==> config.mk <==
export PLATFORM = asap7
export DESIGN_NAME = multicycle_control
export DESIGN_NICKNAME = d
export VERILOG_FILES = /design/src/rtl/multicycle_control_pkg.sv /design/src/rtl/mc_output_decode.sv /design/src/rtl/multicycle_control.sv
export SDC_FILE = /design/constraint.sdc
export NUM_CORES = 1
export LEC_CHECK = 0
export ABC_AREA = 1
export BUFFER_PORTS_ARGS = -buffer_cell BUFx2_ASAP7_75t_R
export CAP_MARGIN = 20
export CORE_ASPECT_RATIO = 1.75
export CORE_MARGIN = 1
export CORE_UTILIZATION = 60
export CORNER = TC
export CTS_CLUSTER_SIZE = 16
export DETAILED_ROUTE_END_ITERATION = 6
export PLACE_DENSITY = 0.87
export RECOVER_POWER = 100
export SETUP_SLACK_MARGIN = 15.0
export SLEW_MARGIN = 40
export SYNTH_ARGS = -nofsm -noshare
export SYNTH_HDL_FRONTEND = slang
export SYNTH_HIERARCHICAL = 1
export SYNTH_MINIMUM_KEEP_SIZE = 0
export SYNTH_SLANG_ARGS = --single-unit
==> constraint.sdc <==
# times in ps, capacitances in fF
create_clock -name iCLK -period 485 [get_ports iCLK]
set_input_delay 24.25 -clock iCLK [delete_from_list [all_inputs] [get_ports iCLK]]
set_output_delay 24.25 -clock iCLK [all_outputs]
set_load 3 [all_outputs]
==> src/rtl/multicycle_control_pkg.sv <==
// Shared encodings for the multicycle RV32I control unit: opcodes, FSM states,
// datapath select codes and the packed control word passed between modules.
package multicycle_control_pkg;

  localparam logic [6:0] OPC_RTYPE  = 7'b0110011;
  localparam logic [6:0] OPC_OPIMM  = 7'b0010011;
  localparam logic [6:0] OPC_LOAD   = 7'b0000011;
  localparam logic [6:0] OPC_STORE  = 7'b0100011;
  localparam logic [6:0] OPC_BRANCH = 7'b1100011;
  localparam logic [6:0] OPC_JAL    = 7'b1101111;
  localparam logic [6:0] OPC_JALR   = 7'b1100111;
  localparam logic [6:0] OPC_LUI    = 7'b0110111;
  localparam logic [6:0] OPC_AUIPC  = 7'b0010111;

  typedef enum logic [3:0] {
    S_IDLE     = 4'd0,
    S_FETCH    = 4'd1,
    S_DECODE   = 4'd2,
    S_EXEC_R   = 4'd3,
    S_EXEC_I   = 4'd4,
    S_EXEC_U   = 4'd5,
    S_WB_ALU   = 4'd6,
    S_MEM_ADDR = 4'd7,
    S_MEM_RD   = 4'd8,
    S_MEM_WB   = 4'd9,
    S_MEM_WR   = 4'd10,
    S_BRANCH   = 4'd11,
    S_JAL      = 4'd12,
    S_JALR     = 4'd13
  } state_t;

  typedef enum logic [1:0] {M2R_ALUOUT = 2'd0, M2R_MDR  = 2'd1, M2R_PC    = 2'd2} memtoreg_t;
  typedef enum logic [1:0] {SRCA_PC    = 2'd0, SRCA_RS1 = 2'd1, SRCA_ZERO = 2'd2} srca_t;
  typedef enum logic [1:0] {SRCB_RS2   = 2'd0, SRCB_FOUR = 2'd1, SRCB_IMM = 2'd2} srcb_t;
  typedef enum logic [1:0] {ALU_ADD    = 2'd0, ALU_SUB  = 2'd1, ALU_FUNCT = 2'd2} aluop_t;
  typedef enum logic [1:0] {PCS_ALU    = 2'd0, PCS_ALUOUT = 2'd1, PCS_JALR = 2'd2} pcsrc_t;

  typedef struct packed {
    logic      pc_write;
    logic      pc_write_cond;
    logic      iord;
    logic      mem_read;
    logic      mem_write;
    logic      ir_write;
    memtoreg_t memtoreg;
    logic      reg_write;
    srca_t     alu_src_a;
    srcb_t     alu_src_b;
    aluop_t    alu_op;
    pcsrc_t    pc_source;
  } ctrl_t;

  localparam int CTRL_W = $bits(ctrl_t);

endpackage

==> src/rtl/mc_output_decode.sv <==
// Combinational control-word decode: current state plus memory ready (and the
// opcode, for LUI/AUIPC operand selection) to per-cycle datapath controls.
module mc_output_decode
  import multicycle_control_pkg::*;
(
  input  logic [3:0]        state,
  input  logic [6:0]        opcode,
  input  logic              mem_ready,
  output logic [CTRL_W-1:0] ctrl
);

  ctrl_t c;

  always_comb begin
    // NOTE: every field defaults to 0 before the case, so no state can infer a latch.
    c = '0;
    case (state_t'(state))
      S_FETCH: begin
        c.mem_read  = 1'b1;
        c.alu_src_b = SRCB_FOUR;
        // IR and PC only load on the cycle the memory actually returns the word.
        c.ir_write  = mem_ready;
        c.pc_write  = mem_ready;
      end
      S_DECODE: c.alu_src_b = SRCB_IMM;
      S_EXEC_R: begin
        c.alu_src_a = SRCA_RS1;
        c.alu_op    = ALU_FUNCT;
      end
      S_EXEC_I: begin
        c.alu_src_a = SRCA_RS1;
        c.alu_src_b = SRCB_IMM;
        c.alu_op    = ALU_FUNCT;
      end
      S_EXEC_U: begin
        if (opcode == OPC_LUI) c.alu_src_a = SRCA_ZERO;
        else                   c.alu_src_a = SRCA_PC;
        c.alu_src_b = SRCB_IMM;
      end
      S_WB_ALU: c.reg_write = 1'b1;
      S_MEM_ADDR: begin
        c.alu_src_a = SRCA_RS1;
        c.alu_src_b = SRCB_IMM;
      end
      S_MEM_RD: begin
        c.mem_read = 1'b1;
        c.iord     = 1'b1;
      end
      S_MEM_WB: begin
        c.reg_write = 1'b1;
        c.memtoreg  = M2R_MDR;
      end
      S_MEM_WR: begin
        c.mem_write = 1'b1;
        c.iord      = 1'b1;
      end
      S_BRANCH: begin
        c.alu_src_a     = SRCA_RS1;
        c.alu_op        = ALU_SUB;
        c.pc_write_cond = 1'b1;
        c.pc_source     = PCS_ALUOUT;
      end
      S_JAL: begin
        c.reg_write = 1'b1;
        c.memtoreg  = M2R_PC;
        c.pc_write  = 1'b1;
        c.pc_source = PCS_ALUOUT;
      end
      S_JALR: begin
        c.alu_src_a = SRCA_RS1;
        c.alu_src_b = SRCB_IMM;
        c.reg_write = 1'b1;
        c.memtoreg  = M2R_PC;
        c.pc_write  = 1'b1;
        c.pc_source = PCS_JALR;
      end
      default: c = '0;
    endcase
  end

  assign ctrl = c;

endmodule

==> src/rtl/multicycle_control.sv <==
// Multicycle RV32I main control: FSM sequencing, sticky illegal-opcode flag and
// retired-instruction counter; output decode lives in mc_output_decode.
module multicycle_control
  import multicycle_control_pkg::*;
#(
  parameter bit MEM_HANDSHAKE = 1'b1,
  parameter bit ENABLE_UTYPE  = 1'b1,
  parameter int CNT_W         = 32
) (
  input  logic             iCLK,
  input  logic             iRST_N,
  input  logic [6:0]       iOPCODE,
  input  logic             iMemReady,
  output logic             oPCWrite,
  output logic             oPCWriteCond,
  output logic             oIorD,
  output logic             oMemRead,
  output logic             oMemWrite,
  output logic             oIRWrite,
  output logic [1:0]       oMemtoReg,
  output logic             oRegWrite,
  output logic [1:0]       oALUSrcA,
  output logic [1:0]       oALUSrcB,
  output logic [1:0]       oALUOp,
  output logic [1:0]       oPCSource,
  output logic             oIllegal,
  output logic [3:0]       oState,
  output logic [CNT_W-1:0] oInstret
);

  state_t            state, state_nxt;
  logic              ready;
  logic              retire;
  logic              bad_opc;
  logic              illegal;
  logic [CNT_W-1:0]  instret;
  logic [CTRL_W-1:0] ctrl_bits;
  ctrl_t             ctrl;

  assign ready = MEM_HANDSHAKE ? iMemReady : 1'b1;

  always_comb begin
    state_nxt = state;
    retire    = 1'b0;
    bad_opc   = 1'b0;
    case (state)
      S_IDLE:  state_nxt = S_FETCH;
      S_FETCH: if (ready) state_nxt = S_DECODE;
      S_DECODE: begin
        case (iOPCODE)
          OPC_RTYPE:           state_nxt = S_EXEC_R;
          OPC_OPIMM:           state_nxt = S_EXEC_I;
          OPC_LOAD, OPC_STORE: state_nxt = S_MEM_ADDR;
          OPC_BRANCH:          state_nxt = S_BRANCH;
          OPC_JAL:             state_nxt = S_JAL;
          OPC_JALR:            state_nxt = S_JALR;
          OPC_LUI, OPC_AUIPC: begin
            if (ENABLE_UTYPE) begin
              state_nxt = S_EXEC_U;
            end else begin
              state_nxt = S_FETCH;
              bad_opc   = 1'b1;
            end
          end
          default: begin
            state_nxt = S_FETCH;
            bad_opc   = 1'b1;
          end
        endcase
      end
      S_EXEC_R, S_EXEC_I, S_EXEC_U: state_nxt = S_WB_ALU;
      S_MEM_ADDR: state_nxt = (iOPCODE == OPC_STORE) ? S_MEM_WR : S_MEM_RD;
      S_MEM_RD:   if (ready) state_nxt = S_MEM_WB;
      S_MEM_WR: begin
        if (ready) begin
          state_nxt = S_FETCH;
          retire    = 1'b1;
        end
      end
      S_WB_ALU, S_MEM_WB, S_BRANCH, S_JAL, S_JALR: begin
        state_nxt = S_FETCH;
        retire    = 1'b1;
      end
      default: state_nxt = S_IDLE;
    endcase
  end

  always_ff @(posedge iCLK or negedge iRST_N) begin
    if (!iRST_N) begin
      state   <= S_IDLE;
      illegal <= 1'b0;
      instret <= '0;
    end else begin
      // NOTE: non-blocking assignments keep every register sampling pre-edge values.
      state <= state_nxt;
      if (bad_opc) illegal <= 1'b1;
      if (retire)  instret <= instret + CNT_W'(1);
    end
  end

  mc_output_decode u_decode (
    .state     (state),
    .opcode    (iOPCODE),
    .mem_ready (ready),
    .ctrl      (ctrl_bits)
  );

  assign ctrl         = ctrl_t'(ctrl_bits);
  assign oPCWrite     = ctrl.pc_write;
  assign oPCWriteCond = ctrl.pc_write_cond;
  assign oIorD        = ctrl.iord;
  assign oMemRead     = ctrl.mem_read;
  assign oMemWrite    = ctrl.mem_write;
  assign oIRWrite     = ctrl.ir_write;
  assign oMemtoReg    = ctrl.memtoreg;
  assign oRegWrite    = ctrl.reg_write;
  assign oALUSrcA     = ctrl.alu_src_a;
  assign oALUSrcB     = ctrl.alu_src_b;
  assign oALUOp       = ctrl.alu_op;
  assign oPCSource    = ctrl.pc_source;
  assign oIllegal     = illegal;
  assign oState       = state;
  assign oInstret     = instret;

endmodule

==> asap7_excerpts/config.mk <==
# From asap7/config.mk (excerpt)
# The design's config.mk overrides what is set with ?=.
export DONT_USE_CELLS          = *x1p*_ASAP7* *xp*_ASAP7*
export DONT_USE_CELLS          += SDF* ICG*
export PLACE_DENSITY ?= 0.60
export MIN_ROUTING_LAYER       ?= M2
export MIN_CLK_ROUTING_LAYER   ?= M4
export MAX_ROUTING_LAYER       ?= M7
==> asap7_excerpts/tech.lef <==
# From asap7/lef/asap7_tech_1x_201209.lef (excerpt)
LAYER M1
  TYPE ROUTING ;
  DIRECTION VERTICAL ;
  PITCH 0.036 ;
  WIDTH 0.018 ;
END M1
LAYER M2
  TYPE ROUTING ;
  DIRECTION HORIZONTAL ;
  WIDTH 0.018 ;
  PITCH 0.045 0.036 ;
END M2
LAYER M3
  TYPE ROUTING ;
  DIRECTION VERTICAL ;
  PITCH 0.036 ;
  WIDTH 0.018 ;
END M3
LAYER M4
  TYPE ROUTING ;
  DIRECTION HORIZONTAL ;
  PITCH 0.048 ;
  WIDTH 0.024 ;
END M4
LAYER M5
  TYPE ROUTING ;
  DIRECTION VERTICAL ;
  PITCH 0.048 ;
  WIDTH 0.024 ;
END M5
LAYER M6
  TYPE ROUTING ;
  DIRECTION HORIZONTAL ;
  PITCH 0.064 ;
  WIDTH 0.032 ;
END M6
LAYER M7
  TYPE ROUTING ;
  DIRECTION VERTICAL ;
  PITCH 0.064 ;
  WIDTH 0.032 ;
  TYPE ROUTING ;
  DIRECTION VERTICAL ;
END M7
# From asap7/lef/asap7sc7p5t_28_R_1x_220121a.lef (excerpt)
SITE asap7sc7p5t
  CLASS CORE ;
  SIZE 0.054 BY 0.270 ;
END asap7sc7p5t
==> asap7_excerpts/setRC.tcl <==
# From asap7/setRC.tcl (excerpt)
# kohm/um and fF/um, for estimates until the routed wires are extracted.
set_layer_rc -layer M2 -resistance 4.62311E-02 -capacitance 1.84542E-01
set_layer_rc -layer M3 -resistance 3.63251E-02 -capacitance 1.53955E-01
set_layer_rc -layer M4 -resistance 2.03083E-02 -capacitance 1.89434E-01
set_layer_rc -layer M5 -resistance 1.93005E-02 -capacitance 1.71593E-01
set_layer_rc -layer M6 -resistance 1.18619E-02 -capacitance 1.76146E-01
set_layer_rc -layer M7 -resistance 1.25311E-02 -capacitance 1.47030E-01
set_wire_rc -signal -resistance 3.23151E-02 -capacitance 1.73323E-01
set_wire_rc -clock -resistance 5.13971E-02 -capacitance 1.44549E-01
==> asap7_excerpts/cells.lib <==
/* Excerpt of the cell library that the flow read, with its values unchanged. Cells: for some kinds
   of gate, the type with the most instances after synthesis of run 1. It also covers part of the
   worst setup path after synthesis of run 1. Delay tables are given for some arcs of that path, cut
   to the rows and columns near its slews and loads. Of an arc's conditions, only those that set its
   delay on the path are kept. Further tables are examples, with their first few index points only.
   Units and nominal conditions, the same in each file, are given once. Other cells, attributes and
   tables are omitted. */
/* asap7/lib/NLDM/asap7sc7p5t_INVBUF_RVT_TT_nldm_220122.lib.gz */
library (asap7sc7p5t_INVBUF_RVT_TT_nldm_211120) {
  delay_model : table_lookup;
  capacitive_load_unit (1,ff);
  leakage_power_unit : "1pW";
  time_unit : "1ps";
  voltage_unit : "1V";
  nom_temperature : 25;
  nom_voltage : 0.7;
  operating_conditions (PVT_0P7V_25C) {
    process : 1;
    temperature : 25;
    voltage : 0.7;
  }
  lu_table_template (delay_template_7x7_x1) {
    variable_1 : input_net_transition;
    variable_2 : total_output_net_capacitance;
  }
  cell (BUFx12f_ASAP7_75t_R) {
    area : 0.26244;
    pin (Y) {
      direction : output;
      function : "A";
      timing () {
        related_pin : "A";
        timing_sense : positive_unate;
        timing_type : combinational;
        cell_rise (delay_template_7x7_x1) {
          index_1 ("40, 80");
          index_2 ("5.76, 11.52");
          values ( \
            "25.062, 27.7024", \
            "31.7529, 34.5034" \
          );
        }
      }
    }
    pin (A) {
      direction : input;
      capacitance : 2.34288;
    }
  }
  cell (INVx1_ASAP7_75t_R) {
    area : 0.04374;
    leakage_power () {
      value : 51.1588;
    }
    pin (Y) {
      direction : output;
      function : "!A";
    }
    pin (A) {
      direction : input;
      capacitance : 0.619928;
    }
  }
  cell (INVx3_ASAP7_75t_R) {
    area : 0.0729;
    pin (Y) {
      direction : output;
      function : "!A";
      timing () {
        related_pin : "A";
        timing_sense : negative_unate;
        timing_type : combinational;
        cell_rise (delay_template_7x7_x1) {
          index_1 ("40, 80, 160");
          index_2 ("11.52, 23.04");
          values ( \
            "32.3012, 47.6313", \
            "44.1466, 62.6598", \
            "60.4669, 86.3194" \
          );
        }
      }
    }
    pin (A) {
      direction : input;
      capacitance : 1.76686;
    }
  }
}
/* asap7/lib/NLDM/asap7sc7p5t_SEQ_RVT_TT_nldm_220123.lib */
library (asap7sc7p5t_SEQ_RVT_TT_nldm_220123) {
  lu_table_template (delay_template_7x7) {
    variable_1 : input_net_transition;
    variable_2 : total_output_net_capacitance;
  }
  power_lut_template (passive_power_template_7x1) {
    variable_1 : input_transition_time;
  }
  cell (DFFASRHQNx1_ASAP7_75t_R) {
    area : 0.37908;
    leakage_power () {
      value : 288.555;
    }
    pin (QN) {
      direction : output;
      function : "IQN";
      timing () {
        related_pin : "CLK";
        timing_sense : non_unate;
        timing_type : rising_edge;
        cell_fall (delay_template_7x7) {
          index_1 ("5, 10, 20");
          index_2 ("2.88, 5.76, 11.52");
          values ( \
            "67.2161, 80.6453, 102.26", \
            "68.9454, 82.3745, 103.994", \
            "72.3062, 85.7377, 107.359" \
          );
        }
      }
    }
    pin (CLK) {
      direction : input;
      capacitance : 0.462899;
      internal_power () {
        when : "(!D * !RESETN * !SETN * !QN)";
        rise_power (passive_power_template_7x1) {
          index_1 ("5, 10, 20");
          values ( \
            "0.267014, 0.264108, 0.259228" \
          );
        }
      }
    }
    pin (D) {
      direction : input;
      capacitance : 0.561679;
    }
    pin (RESETN) {
      direction : input;
      capacitance : 0.73979;
    }
    pin (SETN) {
      direction : input;
      capacitance : 1.07945;
    }
    ff (IQN,IQNN) {
      clear : "!SETN";
      clocked_on : "CLK";
      next_state : "!D";
      preset : "!RESETN";
    }
  }
}
/* asap7/lib/NLDM/asap7sc7p5t_SIMPLE_RVT_TT_nldm_211120.lib.gz */
library (asap7sc7p5t_SIMPLE_RVT_TT_nldm_211120) {
  lu_table_template (delay_template_7x7_x1) {
    variable_1 : input_net_transition;
    variable_2 : total_output_net_capacitance;
  }
  cell (NAND2x1_ASAP7_75t_R) {
    area : 0.08748;
    leakage_power () {
      value : 91.2355;
    }
    pin (Y) {
      direction : output;
      function : "(!A) + (!B)";
    }
    pin (A) {
      direction : input;
      capacitance : 0.990183;
    }
    pin (B) {
      direction : input;
      capacitance : 0.990331;
    }
  }
  cell (NAND3x2_ASAP7_75t_R) {
    area : 0.2916;
    pin (Y) {
      direction : output;
      function : "(!A) + (!B) + (!C)";
      timing () {
        related_pin : "A";
        timing_sense : negative_unate;
        timing_type : combinational;
        cell_fall (delay_template_7x7_x1) {
          index_1 ("20, 40, 80");
          index_2 ("2.88, 5.76");
          values ( \
            "13.6165, 18.1345", \
            "17.1757, 23.1942", \
            "21.2794, 29.3713" \
          );
        }
      }
    }
    pin (A) {
      direction : input;
      capacitance : 2.64384;
    }
    pin (B) {
      direction : input;
      capacitance : 2.58437;
    }
    pin (C) {
      direction : input;
      capacitance : 2.38467;
    }
  }
  cell (NOR2x1_ASAP7_75t_R) {
    area : 0.08748;
    leakage_power () {
      value : 82.0628;
    }
    pin (Y) {
      direction : output;
      function : "(!A * !B)";
    }
    pin (A) {
      direction : input;
      capacitance : 1.00136;
    }
    pin (B) {
      direction : input;
      capacitance : 1.01718;
    }
  }
  cell (NOR2x2_ASAP7_75t_R) {
    area : 0.1458;
    pin (Y) {
      direction : output;
      function : "(!A * !B)";
      timing () {
        related_pin : "B";
        timing_sense : negative_unate;
        timing_type : combinational;
        cell_rise (delay_template_7x7_x1) {
          index_1 ("10, 20, 40");
          index_2 ("5.76, 11.52");
          values ( \
            "18.6496, 29.9308", \
            "21.7877, 33.1574", \
            "27.949, 39.6375" \
          );
        }
        cell_fall (delay_template_7x7_x1) {
          index_1 ("5, 10, 20, 40, 80, 160");
          index_2 ("2.88, 5.76");
          values ( \
            "10.0167, 14.8267", \
            "11.6296, 16.5004", \
            "14.945, 20.0166", \
            "19.7415, 26.3428", \
            "26.1443, 35.2838", \
            "35.0518, 47.4939" \
          );
        }
      }
    }
    pin (A) {
      direction : input;
      capacitance : 1.93079;
    }
    pin (B) {
      direction : input;
      capacitance : 2.05083;
    }
  }
  cell (XOR2x1_ASAP7_75t_R) {
    area : 0.17496;
    pin (Y) {
      direction : output;
      function : "(A * !B) + (!A * B)";
      timing () {
        related_pin : "A";
        timing_sense : positive_unate;
        timing_type : combinational;
        when : "!B";
        cell_rise (delay_template_7x7_x1) {
          index_1 ("10, 20");
          index_2 ("0.72, 1.44");
          values ( \
            "18.8994, 21.9904", \
            "22.1141, 25.1742" \
          );
        }
      }
    }
    pin (A) {
      direction : input;
      capacitance : 1.519;
    }
    pin (B) {
      direction : input;
      capacitance : 1.52258;
    }
  }
  cell (XOR2x2_ASAP7_75t_R) {
    area : 0.16038;
    leakage_power () {
      value : 239.295;
    }
    pin (Y) {
      direction : output;
      function : "(A * !B) + (!A * B)";
    }
    pin (A) {
      direction : input;
      capacitance : 0.920837;
    }
    pin (B) {
      direction : input;
      capacitance : 0.972031;
    }
  }
}
## The excerpt's cells in the synthesized netlist of run 1

Instances and area:

| cell | count | area (um2) |
|---|---|---|
| NAND2x1 | 61 | 5.336 |
| NOR2x1 | 60 | 5.249 |
| INVx1 | 58 | 2.537 |
| DFFASRHQNx1 | 37 | 14.026 |
| XOR2x2 | 22 | 3.528 |
| NOR2x2 | 14 | 2.041 |
| INVx3 | 5 | 0.364 |
| BUFx12f | 3 | 0.787 |
| XOR2x1 | 2 | 0.350 |
| NAND3x2 | 1 | 0.292 |
| other types (24) | 107 | 11.999 |
| total | 370 | 46.510 |

## Cell delays on the worst setup path before layout of run 1

OpenSTA, ideal clock, no wires.

| start of the path | value |
|---|---|
| path type | register to register |
| launch clock arrival | 0.0 ps |

Arc by arc:

| cell | pins | transitions | slew at the input (ps) | output load (fF) | arc delay (ps) | arrival at the output (ps) |
|---|---|---|---|---|---|---|
| DFFASRHQNx1 | CLK -> QN | rise -> fall | 0.0 | 3.81 | 69.8 | 69.8 |
| INVx3 | A -> Y | fall -> rise | 44.1 | 14.16 | 37.1 | 106.9 |
| NOR2x2 | B -> Y | rise -> fall | 49.3 | 2.91 | 21.3 | 128.2 |
| NAND2x2 | A -> Y | fall -> rise | 25.4 | 2.64 | 19.9 | 148.2 |
| NAND3x2 | A -> Y | rise -> fall | 21.8 | 4.96 | 17.3 | 165.5 |
| NOR2x2 | B -> Y | fall -> rise | 23.6 | 8.38 | 28.1 | 193.6 |
| BUFx12f | A -> Y | rise -> rise | 42.3 | 10.62 | 27.7 | 221.2 |
| NOR2x2 | B -> Y | rise -> fall | 14.3 | 3.54 | 14.2 | 235.4 |
| NAND2x2 | B -> Y | fall -> rise | 20.3 | 1.52 | 13.7 | 249.1 |
| XOR2x1 | A -> Y | rise -> rise | 18.2 | 0.56 | 20.9 | 270.0 |

| at the end point | value |
|---|---|
| data arrival time | 270.0 ps |
| required time | 458.2 ps |
| slack | 188.2 ps |

==> results.json, run 1 <==
{
  "track_usage_pct": 9.40,
  "multiInputGateArea_um2": 27.8,
  "highest_layer": "M5",
  "wl_m2_um": 253,
  "outcome": "completed",
  "irDropWorstVdd_uv": 2390,
  "clockBufferDepth": 2,
  "die_x_um": 8.66,
  "synth.distinct_cells": 34,
  "grt_overflow_total": 0,
  "drive_gt1_share_pct": 29.3,
  "post_drt_wl_per_cell_um": 1.53,
  "crit_slowest_cell": "DFFASRHQNx1",
  "ys_ff_latch": 37,
  "m3_length_um": 512,
  "syn-cell-area_um2": 46.5,
  "cp.arrival_ps": 451,
  "fmax_ghz": 2.43,
  "combinationalPowerShare_pct": 60.9,
  "nets": 483,
  "pwr-share-clk_pct": 13.0,
  "first_pass_iters": 2,
  "hp-class": "in -> async",
  "start_util_pct": 62.3,
  "seqPwrFrac_pct": 26.2,
  "io-pin-count": 64,
  "crit_path_start_kind": "register",
  "pre_cts_ws_ps": 114,
  "dpl.hpwl_um": 714,
  "setup-tns-final_ps": 0,
  "htreeDepth": 2,
  "criticalPathCategory": "reg -> reg",
  "utilization_pct": 72.9,
  "cp.required_ps": 524,
  "leakage_uw": 0.0414,
  "cellPowerDensity_mw_per_mm2": 7530,
  "avgViaCountPerCell": 5.73,
  "tritoncts": "built",
  "clock_latency_ps": 56,
  "dr_wl_m4_um": 50,
  "coreArea_um2": 74.7,
  "die_h_um": 13.6,
  "yosysSeqAreaShare_pct": 30.2,
  "cts-root-buf": "BUFx4",
  "place.gp.congestion": 0.550,
  "drtIter0Drc": 59,
  "hold_viol_final": 0,
  "async_flop_share_pct": 100,
  "rsz0062_at_grt": "false",
  "crit_top_cell": "NOR2x2",
  "setup_ws_ps": 73.1,
  "mostFrequentLayoutCell": "BUFx2",
  "path_clk_slew_ps": 22,
  "worstPathMaxFanout": 23,
  "worstMarginPinSlew_ps": 170,
  "yosys_warnings": 33,
  "max_stage_delay_ps": 81,
  "maxCapViolations": 0,
  "grt_pass1_wl_mm": 1.43,
  "power.internal_uw": 196,
  "setup_viol": 0,
  "ys.flop_type": "DFFASRHQNx1",
  "fill_cells": 417,
  "seq_area_um2": 14.0,
  "vias": 3195,
  "diodes": 0,
  "routed_wl_um": 852,
  "finalCritPeriodShare_pct": 84.9,
  "first_global_vias": 3319,
  "num_rows": 42,
  "area_growth_syn_to_layout_pct": 17.1,
  "relSlewSlack_pct": 46.8,
  "switchingPower_uw": 214,
  "avgSynthCellArea_um2": 0.126,
  "grt_max_degree": 38,
  "slew_viol_final": 0,
  "drc": 0,
  "syn_inst": 370,
  "critPathCaptureType": "register",
  "cp_cell_sequence": "INVx1 -> NOR2x2 -> NAND2x2 -> NAND3x1 -> NOR2x2 -> NOR2x1 -> NAND2x1 -> XOR2x2",
  "postRouteAntennaNets": 0,
  "layout_common_cells": "68 x BUFx2, 64 x NOR2x1, 63 x INVx1, 61 x NAND2x1",
  "io_buffers": 63,
  "power_switching_share_pct": 52.2,
  "min_period_ps": 412,
  "die-area_um2": 118,
  "cts_buffers": 5,
  "cts_sinks": 37,
  "skew_ps": 3.23
}
==> power groups by stage <==
stage / Sequential [µW] / Combinational, µW / Clock [µW]
global route: 108 / 262 / 56.9
global placement: 110 / 255 / 0
finish: 107 / 250 / 53.2
detailed placement: 111 / 258 / 0
floorplan: 108 / 229 / 0
CTS: 108 / 258 / 54.2
==> worst paths after layout <==
path,start,to,slack [ps],cells past startpoint
hold / removal,iRST_N,oInstret[23],9,2
hold reg to reg,oInstret[3],oInstret[3],70,1
setup reg to reg,oState[3],oInstret[6],73,8
min in group iCLK,iMemReady,oState[0],16,4
max in group asynchronous,iRST_N,oIllegal,438,2
setup / recovery,oState[3],oInstret[6],73,8
==> cells by family after synthesis <==
group | share of synthesized area [%]
xor gates and xnor gates | 8.34
buffers and inverters | 9.25
other | 0.0940
AOI/OAI and AO/OA | 9.69
and+or+nand+nor | 42.5
DFF | 30.2
==> cells in the mapped netlist (all sizes together), types with 2 or more instances <==
| master | n | area share [%] |
|---|---|---|
| AND3 | 11 | 2.1 |
| BUF | 5 | 2.2 |
| AND4 | 2 | 0.44 |
| XOR2 | 24 | 8.3 |
| DFFASRHQN | 37 | 30 |
| NAND2 | 69 | 14 |
| AND2 | 17 | 3.2 |
| NOR3 | 8 | 2.8 |
| OAI21 | 11 | 2.8 |
| OA21 | 2 | 0.44 |
| NAND3 | 10 | 3.7 |
| AO21 | 14 | 2.6 |
| INV | 67 | 7.1 |
| AOI21 | 12 | 3.0 |
| NOR2 | 74 | 16 |
==> critical path, delay by kind of cell, from the launching register on <==
kind	cells	cell delay, ps
simple gates	6	215
flops	1	81
buf+inv	1	70
xor+xnor	1	25
==> metrics by stage <==
step / cells / area [µm²] / hold WS (ps) / power, µW
3_5_place_dp: 548 / 54.1 / 58.9 / 368
2_1_floorplan: 406 / 48.1 / 3.09 / 337
6_report: 558 / 54.5 / 8.95 / 410
4_1_cts: 558 / 55.0 / 11.3 / 421
3_3_place_gp: 548 / 54.1 / 58.2 / 366
5_1_grt: 558 / 54.5 / 13.2 / 427
==> cell type report <==
type | instances | share of cell area, %
Clock buffer | 8 | 1.34
Inverter | 67 | 5.75
Multi-Input combinational cell | 260 | 51.0
Sequential cell | 37 | 25.7
Tap cell | 84 | 4.50
Tie cell | 37 | 2.97
Timing Repair Buffer | 65 | 8.70
==> layer usage <==
metal	track usage [%]	vias up
M5	3.39	0
M2	15.3	1729
M1	-	1283
M3	24.0	143
M4	2.21	40
M6	0	0
M7	0	-
==> what timing repair did <==
action | 4_1_cts | 5_1_grt
hold buffers | 2 | 0
resized for setup | 0 | 0
hold endpoints to repair | 23 | 0
setup buffers | 0 | 0
endpoints found under the setup margin | 0 | 0
==> flip-flops by register name (all words and copies together) (netlist names) <==
name      count
oInstret     32
oState        4
oIllegal      1
(Power assumes the default switching activity.)
==> run 2: changes to the inputs <==
--- a/config.mk
+++ b/config.mk
@@ -5,16 +5,16 @@
 export SDC_FILE = /design/constraint.sdc
 export NUM_CORES = 1
 export LEC_CHECK = 0
-export ABC_AREA = 1
+export ABC_AREA = 0
 export BUFFER_PORTS_ARGS = -buffer_cell BUFx2_ASAP7_75t_R
 export CAP_MARGIN = 20
 export CORE_ASPECT_RATIO = 1.75
 export CORE_MARGIN = 1
-export CORE_UTILIZATION = 60
+export CORE_UTILIZATION = 55
 export CORNER = TC
 export CTS_CLUSTER_SIZE = 16
 export DETAILED_ROUTE_END_ITERATION = 6
-export PLACE_DENSITY = 0.87
+export PLACE_DENSITY = 0.83
 export RECOVER_POWER = 100
 export SETUP_SLACK_MARGIN = 15.0
 export SLEW_MARGIN = 40
==> constraint.sdc (replaced) <==
# times in ps, capacitances in fF
create_clock -name iCLK -period 385 [get_ports iCLK]
set_input_delay 19.25 -clock iCLK [delete_from_list [all_inputs] [get_ports iCLK]]
set_output_delay 19.25 -clock iCLK [all_outputs]
set_load 3 [all_outputs]
==> results.json, run 2 <==
{
  "drive_gt1_share_pct": 39.1,
  "largest_reg_flops": 32,
  "max_stage_delay_ps": 89,
  "power.internal_uw": 240,
  "skew_ps": 6.20,
  "tritoncts": "built",
  "synthSimpleGateAreaFrac_pct": 26.4,
  "cts-resized-gates": 0,
  "postRouteAntennaNets": 0,
  "r2r-end": "oInstret[12]",
  "seqPwrFrac_pct": 28.8,
  "hp-class": "in -> async",
  "fill_cells": 354,
  "die_h_um": 12.7,
  "pwr-share-clk_pct": 18.8,
  "syn_inst": 264,
  "grt_overflow_total": 0,
  "vias": 2743,
  "die_x_um": 8.12,
  "fmax_ghz": 2.77,
  "worst-path-buf-inv": 4,
  "coreArea_um2": 63.7,
  "drc": 0,
  "synth_comb_area_leader": "simple AND/OR/NAND/NOR gates",
  "synthTopCellsByCount": "45 x INVx1, 37 x DFFASRHQNx1, 25 x XNOR2x2",
  "holdBufCountCts": 2,
  "first_global_vias": 2723,
  "start_util_pct": 56.6,
  "final_area_um2": 45.0,
  "clockBufferDepth": 2,
  "clock_latency_ps": 53,
  "cp_cell_sequence": "INVx1 -> BUFx2 -> INVx4 -> OA211x2 -> AO21x1 -> BUFx2",
  "worstMarginPinSlew_ps": 170,
  "num_rows": 39,
  "rrSetupSlack_ps": 34,
  "synth_top_cell_area_share_pct": 38.9,
  "switchingPower_uw": 173,
  "track_usage_pct": 8.70,
  "dr_wl_m4_um": 63,
  "m3_length_um": 419,
  "synth_adder_area_share_pct": 0.364,
  "hold_viol_final": 1,
  "outcome": "finished, violations left",
  "leakage_uw": 0.0369,
  "wl_m2_um": 219,
  "critPathCaptureType": "primary output",
  "yosysMostFrequentCell": "INVx1",
  "dpl.hpwl_um": 576,
  "whs_ps": -0.334,
  "cts_setup_buffers": 0,
  "crit_top_cell": "BUFx2",
  "yosys_warnings": 33,
  "synth.distinct_cells": 35,
  "avgSynthCellArea_um2": 0.137,
  "power_switching_share_pct": 42.0,
  "path_clk_slew_ps": 35,
  "reg2reg_depth": 6,
  "avgViaCountPerCell": 6.15,
  "crit_slowest_cell": "DFFASRHQNx1",
  "irDropWorstVdd_uv": 2390,
  "cp.required_ps": 366,
  "utilization_pct": 70.7,
  "first_pass_iters": 3,
  "relSlewSlack_pct": 46.8,
  "io-pin-count": 64,
  "area_growth_syn_to_layout_pct": 24.9,
  "nets": 377,
  "place.gp.congestion": 0.567,
  "finalCritPeriodShare_pct": 93.8,
  "fin_total_pwr_uw": 413,
  "htreeDepth": 2,
  "worstPathMaxFanout": 10,
  "setup_viol": 0,
  "setup-tns-final_ps": 0,
  "cts_sinks": 37,
  "routed_wl_um": 727,
  "drtIter0Drc": 35,
  "slew_viol_final": 0,
  "ys_ff_latch": 37,
  "cts-root-buf": "BUFx2",
  "diodes": 0,
  "syn-cell-area_um2": 36.0,
  "synth_xor_area_share_pct": 14.0,
  "post_drt_wl_per_cell_um": 1.63,
  "combinationalPowerShare_pct": 52.4,
  "criticalPathCategory": "reg -> out",
  "yosysSeqAreaShare_pct": 38.9,
  "async_flop_share_pct": 100,
  "cellPowerDensity_mw_per_mm2": 9180,
  "maxCapViolations": 0,
  "min_period_ps": 361,
  "synth-compound-area-share_pct": 11.5,
  "crit_path_start_kind": "register",
  "die-area_um2": 103,
  "cp.arrival_ps": 342,
  "mostFrequentLayoutCell": "BUFx2",
  "rsz0062_at_grt": "false",
  "cts_buffers": 5,
  "placed_cell_area_um2": 44.0,
  "grt_max_degree": 38,
  "ys.flop_type": "DFFASRHQNx1",
  "rr_startpoint": "oState[1]",
  "violations": "hold timing",
  "synth.top_cells.by_area": "DFFASRHQNx1 39%, XNOR2x2 11%, INVx1 5.5%, AND2x2 3.6%, OR5x1 3.2%",
  "critPathTopFamily": "buffers and inverters",
  "yosys.area.top_type": "DFFASRHQNx1",
  "layout_common_cells": "75 x BUFx2, 46 x INVx1, 37 x DFFASRHQNx1, 37 x TIEHIx1, 25 x XNOR2x2",
  "io_buffers": 63,
  "grt_pass1_wl_mm": 1.18
}
run 2: changes by cell type in the layout (fill, tap and decap cells not counted), sizes merged, moves of 11 or more:
cell / delta
OR4: +13
OR3: +11
XOR2: -23
NOR2: -61
NAND2: -65
XNOR2: +30
INV: -19
run 2: cell families after synthesis:
group                      Yosys count
adders and majority gates            1
other                                1
and+or+nand+nor                     98
DFF                                 37
xor gates and xnor gates            31
buffers and inverters               59
AOI/OAI and AO/OA                   37
run 2: power by group through the flow:
stage                     logic, µW  clock network (µW)  registers (µW)
after CTS                       218                78.7             119
after global routing            226                81.0             120
after detailed placement        217                   0             122
after global placement          216                   0             121
after floorplan                 188                   0             110
final                           217                77.6             119
run 2: through the flow:
| stage | setup slack (ps) | cells |
|---|---|---|
| after floorplan | 69.7 | 300 |
| after global placement | 67.2 | 436 |
| after detailed placement | 61.0 | 436 |
| after CTS | 32.5 | 446 |
| after global routing | 13.7 | 446 |
| final | 24.1 | 446 |
run 2: worst max-delay path by stage:
stage                           start            to  slack (ps)  cells past startpoint
after global placement    oInstret[5]  oInstret[27]          67                      5
after floorplan           oInstret[5]  oInstret[27]          70                      5
after global routing        oState[1]     oRegWrite          14                      6
after CTS                   oState[0]      oMemRead          32                      5
after detailed placement  oInstret[5]  oInstret[27]          61                      5
final                       oState[1]     oRegWrite          24                      6
run 2: layout make-up:
class	instances	area [µm²]	area share, %
multi-input combinational	167	18.8	41.8
tap	78	2.27	5.05
tie	37	1.62	3.59
sequential	37	14.0	31.2
clock buffer	8	0.919	2.04
inverter	48	2.16	4.79
timing repair buffer	71	5.19	11.5
run 2: worst register-to-register path, stage delays in order (launching register included):
cell,delay [ps]
DFFASRHQNx1,89
INVx1,53
AND3x1,44
AOI22x1,14
BUFx2,46
OR4x2,58
XNOR2x2,30
run 2: layer usage:
| metal | track usage (%) | share of wire [%] |
|---|---|---|
| M7 | 0 | 0 |
| M6 | 0 | 0 |
| M5 | 3.42 | 3.4 |
| M4 | 3.14 | 8.7 |
| M3 | 21.2 | 58 |
| M2 | 14.1 | 30 |
==> run 3: changes to the inputs <==
--- a/config.mk
+++ b/config.mk
@@ -15,8 +15,7 @@
 export CTS_CLUSTER_SIZE = 16
 export DETAILED_ROUTE_END_ITERATION = 6
 export PLACE_DENSITY = 0.83
-export RECOVER_POWER = 100
-export SETUP_SLACK_MARGIN = 15.0
+export RECOVER_POWER = 50
 export SLEW_MARGIN = 40
 export SYNTH_ARGS = -nofsm -noshare
 export SYNTH_HDL_FRONTEND = slang
==> constraint.sdc (replaced) <==
# times in ps, capacitances in fF
create_clock -name iCLK -period 385 [get_ports iCLK]
set_input_delay 38.5 -clock iCLK [delete_from_list [all_inputs] [get_ports iCLK]]
set_output_delay 38.5 -clock iCLK [all_outputs]
set_load 3 [all_outputs]
==> results.json, run 3 (same netlist as run 2, synthesis figures left out) <==
{
  "criticalPathCategory": "reg -> out",
  "coreArea_um2": 63.7,
  "htreeDepth": 2,
  "cp.arrival_ps": 335,
  "multiInputGateArea_um2": 18.8,
  "holdBufCountCts": 0,
  "die_h_um": 12.7,
  "start_util_pct": 56.6,
  "mostFrequentLayoutCell": "BUFx2",
  "grt_overflow_total": 0,
  "fmax_ghz": 2.68,
  "die-area_um2": 103,
  "critPathCaptureType": "primary output",
  "crit_slowest_cell": "DFFASRHQNx1",
  "dr_wl_m4_um": 62,
  "first_pass_iters": 3,
  "path_clk_slew_ps": 35,
  "crit_path_start_kind": "register",
  "post_drt_wl_per_cell_um": 1.64,
  "nets": 375,
  "cts_setup_buffers": 0,
  "fill_cells": 356,
  "worstPathMaxFanout": 14,
  "m3_length_um": 421,
  "crit_top_cell": "INVx1",
  "die_x_um": 8.12,
  "pre_cts_ws_ps": 61.0,
  "first_global_vias": 2710,
  "grt_max_degree": 38,
  "io_buffers": 63,
  "drc": 0,
  "irDropWorstVdd_uv": 2410,
  "drive_gt1_share_pct": 39.1,
  "maxCapViolations": 0,
  "vias": 2734,
  "cellPowerDensity_mw_per_mm2": 9240,
  "skew_ps": 6.19,
  "tritoncts": "built",
  "avgViaCountPerCell": 6.16,
  "cts_buffers": 5,
  "diodes": 0,
  "relSlewSlack_pct": 47.7,
  "cts-root-buf": "BUFx2",
  "clockBufferDepth": 2,
  "hp-class": "in -> async",
  "cts_sinks": 37,
  "grt_pass1_wl_mm": 1.17,
  "max_stage_delay_ps": 96,
  "place.gp.congestion": 0.567,
  "dpl.hpwl_um": 576,
  "area_growth_syn_to_layout_pct": 24.7,
  "num_rows": 39,
  "seq_area_um2": 14.0,
  "io-pin-count": 64,
  "rsz0062_at_grt": "false",
  "slew_viol_final": 0,
  "hold_viol_final": 0,
  "setup_viol": 0,
  "layout_common_cells": "69 x BUFx2, 45 x INVx1, 37 x DFFASRHQNx1, 37 x TIEHIx1, 25 x XNOR2x2",
  "track_usage_pct": 8.68,
  "wl_m2_um": 218,
  "worstMarginPinSlew_ps": 167,
  "outcome": "completed",
  "postRouteAntennaNets": 0,
  "finalCritPeriodShare_pct": 97.0,
  "routed_wl_um": 728,
  "leakage_uw": 0.0370,
  "setup_ws_ps": 11.6,
  "largest_reg_flops": 32,
  "setup-tns-final_ps": 0,
  "cp_cell_sequence": "INVx1 -> INVx1 -> AND3x4 -> AO21x2 -> BUFx2",
  "cts-resized-gates": 0,
  "clock_latency_ps": 53,
  "drtIter0Drc": 52,
  "cp.required_ps": 347,
  "min_period_ps": 373
}
-- run 3: final timing paths --
| path | start | to | slack, ps | depth (start not counted) |
|---|---|---|---|---|
| min in group iCLK | iMemReady | oState[3] | 17 | 3 |
| hold / removal | iRST_N | oInstret[10] | 5 | 1 |
| setup reg to reg | oInstret[5] | oInstret[27] | 61 | 5 |
| max in group asynchronous | iRST_N | oInstret[22] | 337 | 1 |
| hold reg to reg | oInstret[31] | oInstret[31] | 64 | 2 |
| setup / recovery | oState[0] | oMemRead | 12 | 5 |
-- run 3: stage by stage --
stage	hold slack [ps]	util, %	std cells	total power, µW	area (µm²)
2_1_floorplan	17.3	-	300	298	37.6
3_3_place_gp	65.9	69.2	436	337	44.0
3_5_place_dp	66.9	69.2	436	339	44.0
4_1_cts	9.84	70.6	444	415	45.0
5_1_grt	7.15	70.6	444	429	45.0
6_report	4.66	70.6	444	415	45.0
-- run 3: layout make-up --
type | count | share of cell area, %
Sequential cell | 37 | 31.2
Clock buffer | 8 | 2.04
Inverter | 48 | 4.83
Tap cell | 78 | 5.06
Multi-Input combinational cell | 167 | 41.9
Timing Repair Buffer | 69 | 11.4
Tie cell | 37 | 3.60
-- run 3: critical path: cells and delay by family (launching register included) --
family / cells / cell delay, ps
AO/OA/AOI/OAI: 1 / 23
buffers and inverters: 3 / 126
flip-flops: 1 / 96
AND/OR/NAND/NOR: 1 / 34
-- run 3: per-layer routing --
layer | up-vias | share of wire, % | track usage [%]
M1 | 1063 | - | -
M2 | 1509 | 30 | 14.1
M3 | 137 | 58 | 21.1
M4 | 25 | 8.5 | 3.22
M5 | 0 | 3.3 | 3.42
M6 | 0 | 0 | 0
M7 | - | 0 | 0
-- run 3: where the power goes --
part	total, µW	switching, µW	internal [µW]
clock network	77.7	36.4	41.3
logic	219	120	98.8
registers	119	18.2	101
total	415	174	241
